File: src/rtl/muldiv_unit.sv
// muldiv_unit
// Iterative multiply/divide unit that owns the architectural HI/LO registers.
// It runs one radix-2 step per cycle on a shared datapath: shift-add for
// multiply and restoring shift-subtract for divide. Signed operations work on
// operand magnitudes, and the result signs are restored in a final fix-up cycle.
//
// Ports:
//   clock      core clock
//   reset_n    synchronous active-low reset
//   req_valid  EX presents a request this cycle
//   req_op     0=MULT 1=MULTU 2=DIV 3=DIVU 4=MTHI 5=MTLO 6/7=no-op
//   A, B       forwarded rs / rt operands
//   rd_hilo    EX is executing MFHI/MFLO this cycle
//   kill       pipeline flush; aborts any in-flight operation
//   busy       an operation is in progress (ITER or FIXUP)
//   stall      hold the pipeline: busy and (request or HI/LO read), unless killed
//   hi, lo     architectural HI/LO registers
module muldiv_unit (
   input  logic        clock,
   input  logic        reset_n,
   input  logic        req_valid,
   input  logic [2:0]  req_op,
   input  logic [31:0] A,
   input  logic [31:0] B,
   input  logic        rd_hilo,
   input  logic        kill,
   output logic        busy,
   output logic        stall,
   output logic [31:0] hi,
   output logic [31:0] lo
);

   typedef enum logic [1:0] {
      IDLE  = 2'd0,
      ITER  = 2'd1,
      FIXUP = 2'd2
   } state_t;

   localparam logic [2:0] OP_MULT  = 3'd0;
   localparam logic [2:0] OP_MULTU = 3'd1;
   localparam logic [2:0] OP_DIV   = 3'd2;
   localparam logic [2:0] OP_DIVU  = 3'd3;
   localparam logic [2:0] OP_MTHI  = 3'd4;
   localparam logic [2:0] OP_MTLO  = 3'd5;

   // Magnitude of a 32-bit value, treated as two's complement when is_signed is set
   function automatic logic [31:0] mag32(input logic [31:0] v, input logic is_signed);
      if (is_signed && v[31]) begin
         mag32 = (~v) + 32'd1;
      end else begin
         mag32 = v;
      end
   endfunction

   // Conditional two's-complement negation, 32 bits
   function automatic logic [31:0] cneg32(input logic [31:0] v, input logic neg);
      if (neg) begin
         cneg32 = (~v) + 32'd1;
      end else begin
         cneg32 = v;
      end
   endfunction

   // Conditional two's-complement negation, 64 bits
   function automatic logic [63:0] cneg64(input logic [63:0] v, input logic neg);
      if (neg) begin
         cneg64 = (~v) + 64'd1;
      end else begin
         cneg64 = v;
      end
   endfunction

   state_t      state_r;
   logic [31:0] hi_r;
   logic [31:0] lo_r;
   logic [4:0]  count_r;
   // Multiply: [63:32] running partial sum, [31:0] multiplier being shifted out.
   // Divide:   [63:32] partial remainder,   [31:0] dividend shifting in quotient bits.
   logic [63:0] acc_r;
   logic [31:0] opb_r;      // multiplicand or divisor magnitude
   logic        is_div_r;
   logic        neg_res_r;  // negate product / quotient at fix-up
   logic        neg_rem_r;  // negate remainder at fix-up (dividend was negative)

   logic        op_signed_s;
   logic [31:0] a_mag_s;
   logic [31:0] b_mag_s;
   logic [32:0] add_s;
   logic [33:0] trial_s;
   logic [63:0] step_s;
   logic [63:0] prod_s;
   logic [31:0] quo_s;
   logic [31:0] rem_s;

   assign busy  = (state_r != IDLE);
   assign stall = busy & (req_valid | rd_hilo) & ~kill;
   assign hi    = hi_r;
   assign lo    = lo_r;

   // Operand conditioning for a request arriving this cycle
   always_comb begin
      op_signed_s = (req_op == OP_MULT) || (req_op == OP_DIV);
      a_mag_s     = mag32(A, op_signed_s);
      b_mag_s     = mag32(B, op_signed_s);
   end

   // One radix-2 step of the shared shift/add-subtract datapath
   always_comb begin
      add_s   = 33'd0;
      trial_s = 34'd0;
      step_s  = acc_r;
      if (is_div_r) begin
         // Shifted partial remainder is 33 bits wide; a borrow into bit 33 means "restore"
         trial_s = {1'b0, acc_r[63:31]} - {2'b00, opb_r};
         if (trial_s[33]) begin
            step_s = {acc_r[62:0], 1'b0};
         end else begin
            step_s = {trial_s[31:0], acc_r[30:0], 1'b1};
         end
      end else begin
         if (acc_r[0]) begin
            add_s = {1'b0, acc_r[63:32]} + {1'b0, opb_r};
         end else begin
            add_s = {1'b0, acc_r[63:32]};
         end
         step_s = {add_s, acc_r[31:1]};
      end
   end

   // Sign restoration applied in the fix-up cycle
   always_comb begin
      prod_s = cneg64(acc_r, neg_res_r);
      quo_s  = cneg32(acc_r[31:0], neg_res_r);
      rem_s  = cneg32(acc_r[63:32], neg_rem_r);
   end

   // Control FSM, HI/LO registers and datapath state
   always_ff @(posedge clock) begin
      if (!reset_n) begin
         state_r   <= IDLE;
         hi_r      <= 32'd0;
         lo_r      <= 32'd0;
         count_r   <= 5'd0;
         acc_r     <= 64'd0;
         opb_r     <= 32'd0;
         is_div_r  <= 1'b0;
         neg_res_r <= 1'b0;
         neg_rem_r <= 1'b0;
      end else begin
         case (state_r)
            IDLE: begin
               if (req_valid && !kill) begin
                  case (req_op)
                     OP_MULT, OP_MULTU, OP_DIV, OP_DIVU: begin
                        if (req_op[1] && (B == 32'd0)) begin
                           // Divide by zero resolves immediately without iterating
                           hi_r <= A;
                           lo_r <= 32'hFFFF_FFFF;
                        end else begin
                           acc_r     <= {32'd0, a_mag_s};
                           opb_r     <= b_mag_s;
                           is_div_r  <= req_op[1];
                           neg_res_r <= op_signed_s & (A[31] ^ B[31]);
                           neg_rem_r <= op_signed_s & A[31];
                           count_r   <= 5'd0;
                           state_r   <= ITER;
                        end
                     end
                     OP_MTHI: hi_r <= A;
                     OP_MTLO: lo_r <= A;
                     default: begin
                        // ops 6 and 7 are accepted and do nothing
                     end
                  endcase
               end
            end
            ITER: begin
               if (kill) begin
                  state_r <= IDLE;
               end else begin
                  acc_r   <= step_s;
                  count_r <= count_r + 5'd1;
                  if (count_r == 5'd31) begin
                     state_r <= FIXUP;
                  end
               end
            end
            FIXUP: begin
               state_r <= IDLE;
               if (!kill) begin
                  if (is_div_r) begin
                     hi_r <= rem_s;
                     lo_r <= quo_s;
                  end else begin
                     hi_r <= prod_s[63:32];
                     lo_r <= prod_s[31:0];
                  end
               end
            end
            default: state_r <= IDLE;
         endcase
      end
   end

endmodule

File: config.mk
export PLATFORM = asap7
export DESIGN_NAME = muldiv_unit
export DESIGN_NICKNAME = d
export VERILOG_FILES = /design/src/rtl/muldiv_unit.sv
export SDC_FILE = /design/constraint.sdc
export NUM_CORES = 1
export LEC_CHECK = 0
export BUFFER_PORTS_ARGS = -buffer_cell BUFx3_ASAP7_75t_R
export CAP_MARGIN = 20
export CORE_ASPECT_RATIO = 0.75
export CORE_MARGIN = 0.75
export CORE_UTILIZATION = 40
export CORNER = TC
export DETAILED_ROUTE_END_ITERATION = 16
export GPL_TIMING_DRIVEN = 0
export PLACE_DENSITY_LB_ADDON = 0.08
export SYNTH_ARGS = -nofsm -noshare
export SYNTH_HDL_FRONTEND = slang
export SYNTH_SLANG_ARGS = --single-unit
File: constraint.sdc
# times in ps, capacitances in fF
create_clock -name clock -period 650 [get_ports clock]
set_clock_uncertainty 10 [all_clocks]
set_input_delay 32.5 -clock clock [delete_from_list [all_inputs] [get_ports clock]]
set_output_delay 32.5 -clock clock [all_outputs]
set_load 2 [all_outputs]
# Word level (Yosys, flattened, before mapping)
# Cells that the tools add are included.
# Widths: inputs -> output; s select.
# totals
out_inout_bits	66
input_bits	72
reg_bits	170
elab_cells	101
# classes
bitwise_logic	13
reduce_logical	18
eq_ne	17
mux	36
n_addsub	8
# ops
cell	count
$mux 64	7
$mux 32	12
$pmux 32 s2	4
$add 32x1->32 const B	4
$not 32->32	4
$pmux 64 s2	1
$add 64x1->64 const B	1
$not 64->64	1
$sub 33x32->34	1
$add 32x32->33	1
$mux 33	1
$logic_not 32->1	1
$mux 5	4
$reduce_and 5->1	3
$mux 2	5
$pmux 5 s2	1
$ne 2x2->1 const B	4
$reduce_and 4->1	2
$eq 3x2->1 const B	2
$eq 3x3->1 const B	2
$ne 3x1->1 const B	2
$ne 3x3->1 const B	2
$reduce_bool 2->1	3
$add 5x1->5 const B	1
16 further kinds	23

# Depth between registers and ports, before layout
# depth
word_depth	8
ltp_mapped	15
depth_no_buf	14

# Worst setup path before layout
# Ideal clock, no wire load.
# synth_path
path_type	register -> register
from	register acc_r[32]
to	register acc_r[46]
path_stages_with_launch	16
t_arrival_ps	474.8
synth_period_minus_slack_ps	490.5
path_slack_ps	159.5
required_ps	634.3
setup_ps	5.7
path_cell_list	DFFHQNx1 BUFx2 NOR2x1 FAx1 INVx1 FAx1 MAJx2 MAJx2 OA211x2 OA22x2 AND2x2 XNOR2x2 OR3x1 AO21x1 OA211x2 OA21x2
# synth_via
elab_chain_len	5
elab_cells_between_ends	7
cone_classes	add/sub (2); mux (5)
# synth_rtl
element	line_no	text
from (decl)	79	logic [63:0] acc_r;
from (signal assigned)	160	acc_r <= {32'd0, a_mag_s};
from (signal assigned)	181	acc_r <= step_s;
$sub 33x32->34 or $add 32x32->33 (tied branches)	114, 122	
$mux 64 or $mux 33 (tied branches)	115, 121	
$mux 64 *	112	if (is_div_r) begin
$mux 64 *	178	if (kill) begin
$pmux 64 s2 *	150	case (state_r)
# Every way passes the cells marked *; elsewhere a longest branch is shown, timed or not. The select of a mux whose other input is x is not followed.
# A chain may end at the register's enable or synchronous reset.

# Final worst setup path
# layout_path
from	register acc_r[41]
to	register acc_r[0]
# layout_via
elab_chain_len	5
# layout_rtl
element	line_no	text
$sub 33x32->34	114	trial_s = {1'b0, acc_r[63:31]} - {2'b00, opb_r};
$mux 64	115	if (trial_s[33]) begin
$mux 64	112	
$mux 64	178	
$pmux 64 s2	150	
# Every way passes these cells. The select of a mux whose other input is x is not followed.

==> results.yml <==
outcome:
  status: "finished clean"
die:
  die_w_microns: 31.4
  design.portCount: 138
  core_area_sq_um: 660
  row_count: 82
  dieArea_sq_um: 749
  initial_utilization_pct: 40.5
  fp.dieH_microns: 23.9
finish:
  utilization_pct: 45.1
  fillers: 3552
  syn2layout_area_growth_pct: 11.4
  final_area_sq_um: 298
  fin_cells: 2741
  antenna_cells: 0
  layout.nets: 2597
  drive_above_1_share_pct: 49.8
synth:
  synthArstFlopShare_pct: 0
  netlist_instances: 2319
  synthesis.area_sq_um: 267
  yosysSeqAreaShare_pct: 18.5
  synth_cell_types: 41
  synth_nets: 2394
  synth_area_per_cell_sq_um: 0.115
  synth_top_flop_cell: "DFFHQNx1"
  synth-warning-count: 1
  synth-seq-cells: 170
pwr:
  seqPwrFrac_pct: 31.7
  switching_share_pct: 35.1
  combPwrFrac_pct: 32.8
  ir_worst_vdd_v: 0.00226
  p_clk_share_pct: 35.4
  p_int_uw: 694
  power_density_mw_per_mm2: 3590
  p_sw_uw: 376
  leakage_uw: 0.315
cts:
  insertion_delay_ps: 90
  clkTransAtPathRegs_ps: 18
  hold_buffers: 48
  post_cts_resized: 0
  cts.sinks: 170
  postCtsSetupBuffers: 0
  root_buffer: "BUFx8"
  cts_tree: "done"
  numCtsBuffers: 17
  htreeDepth: 4
  clockBufferDepth: 2
worst_setup_path:
  critPathArrivalTime_ps: 638
  crit_fanout: 10
  end_kind: "flop"
  worstSetupStartpointType: "flop"
  worstPathRequired_ps: 717
  critPathKind: "reg -> reg"
route:
  wl_m2_microns: 4260
  vias_per_cell: 8.88
  wl_m3_microns: 3970
  drc: 0
  wl_per_cell_microns: 3.63
  wirelength_microns: 9950
  ant_nets: 0
  first_pass_iters: 4
  wl_m4_microns: 1580
  dr.first_iter.drc_count: 671
  num_vias: 24300
place:
  placed_cell_area_sq_um: 285
  dp_slack_ps: 74.2
  dp.cells: 2661
  gp_congestion: 0.666
  port_buffers: 136
  dp_hpwl_microns: 7960
timing:
  fin_crit_ps: 571
  tns_ps: 0
  setup_viol: 0
  hold_viol: 0
  rsz0062_at_grt: "false"
  max_freq_ghz: 1.75
  setup_slack_ps: 78.7
  slew_headroom_pct: 59.0
  slew_violations: 0
  worstMarginPinSlew_ps: 131
  finalCritPeriodShare_pct: 87.9
job:
  maxCapViolCount: 0
grt:
  grt_pass1_vias: 20200
  grt_util_m2_pct: 40.7
  grt-ovfl-total: 0
  grt_max_degree: 21
  grt_util_m4_pct: 8.18
  use_m3_pct: 25.7
  grt_pass1_wl_microns: 13600
  grt.total_usage_pct: 15.6
  grt_busiest_layer: "M2"
hold_path:
  hold_class: "in -> reg"
path summary, 6_finish.rpt:
path,startpoint,to,slack (ps),depth (start not counted)
max,acc_r[41],acc_r[0],79,13
min,B[21],opb_r[21],3,4
max reg2reg,acc_r[41],acc_r[0],79,13
min reg2reg,count_r[3],count_r[3],61,2
final cells by class:
cell class / instances / area [sq um] / area share, %
Timing Repair Buffer: 184 / 15.4 / 5.17
Buffer: 190 / 14.0 / 4.70
Inverter: 172 / 7.52 / 2.53
Tap cell: 206 / 6.01 / 2.02
Sequential cell: 170 / 49.6 / 16.6
Clock buffer: 17 / 5.31 / 1.78
Clock inverter: 15 / 3.86 / 1.30
Multi-Input combinational cell: 1787 / 196 / 65.9
Yosys cell counts, types with 8 or more instances:
library cell  instances  share of area (%)
AO221x1              13               0.71
OR4x1                29                1.1
AND5x1               16               0.70
OR2x2                53                1.7
AND2x2              184                6.0
NOR2x1               36                1.2
OAI21x1              51                2.2
AO22x1                8               0.39
AO31x2                9               0.79
MAJx2                33                1.6
XOR2x2               71                4.3
AOI21x1              27                1.2
AND3x1               78                2.6
AO32x1               30                1.3
DFFHQNx1            170                 19
AND4x1               56                2.1
NAND2x1             167                5.5
XNOR2x2             170                 10
OA211x2             155                6.8
OR5x1                12               0.52
OR3x1                82                2.7
INVx1               172                2.8
NAND3x1              15               0.90
AO21x1              275                9.0
NOR3x1               10               0.60
BUFx2               185                5.0
OA21x2              156                6.0
OA22x2               10               0.55
kinds of logic after synthesis:
kind of cell               synth area share, %
AOI/OAI and AO/OA                         31.5
xor gates and xnor gates                  14.5
adders and majority gates                 1.85
buffers and inverters                     8.06
DFF                                       18.5
and+or+nand+nor                           25.6
per-layer routing:
metal  up-vias  share of wire, %
M7           -                 0
M6           0             0.020
M5           6               1.3
M4         194                16
M3        1971                40
M2       13600                43
M1        8565                 -
worst max-delay path, cell delays in order (launching register included):
cell	delay, ps
DFFHQNx1	49
BUFx2	39
INVx1	43
OA211x2	42
AO21x1	28
AO221x1	38
AOI221x1	50
AO21x1	32
BUFx2	32
NAND2x1	29
BUFx2	51
OA211x2	44
OR3x1	29
OA211x2	35
flip-flops by register name, indices dropped and copies added (netlist names):
signal and flops:
acc_r 64, count_r 5, hi 32, is_div_r 1, lo 32, neg_rem_r 1, neg_res_r 1, opb_r 32
state_r 2
cells in the final DEF, fill, tap and decap left out, types with 4 or more instances in the layout:
cell / synthesis / layout
OA21x2: 156 / 156
OA31x2: 6 / 6
AO211x2: 5 / 5
MAJx2: 33 / 33
XOR2x2: 71 / 71
NAND3x1: 15 / 15
BUFx3: 2 / 138
AOI211x1: 7 / 7
NOR3x1: 10 / 10
OR2x2: 53 / 53
AO22x1: 8 / 8
OR4x1: 29 / 29
OR5x1: 12 / 12
INVx1: 172 / 172
OA211x2: 155 / 155
OAI22x1: 6 / 6
AND2x2: 184 / 184
AO21x1: 275 / 275
OAI21x1: 51 / 51
AO31x2: 9 / 9
DFFHQNx1: 170 / 170
BUFx16f: 0 / 16
AND5x1: 16 / 16
NAND2x1: 167 / 167
AOI221x1: 5 / 5
AOI21x1: 27 / 27
NOR2x1: 36 / 36
CKINVDCx10: 0 / 4
AO32x1: 30 / 30
AND3x1: 78 / 78
AO221x1: 13 / 13
AND4x1: 56 / 56
OA22x2: 10 / 10
AOI22x1: 5 / 5
OR3x1: 82 / 82
XNOR2x2: 170 / 170
BUFx2: 185 / 233
per-stage QoR:
step | hold slack, ps | power [uW]
2_1_floorplan | 34.6 | 613
3_3_place_gp | 59.8 | 688
3_5_place_dp | 60.4 | 689
4_1_cts | 0.000833 | 1060
5_1_grt | 1.42 | 1090
6_report | 3.33 | 1070
power by group through the flow:
stage / Combinational, uW / Clock (uW) / Sequential, uW
after detailed placement: 340 / 0 / 350
after global routing: 361 / 391 / 339
final: 351 / 379 / 339
after floorplan: 265 / 0 / 347
after global placement: 339 / 0 / 350
after CTS: 345 / 380 / 340
Power figures use the tool's default switching activity.
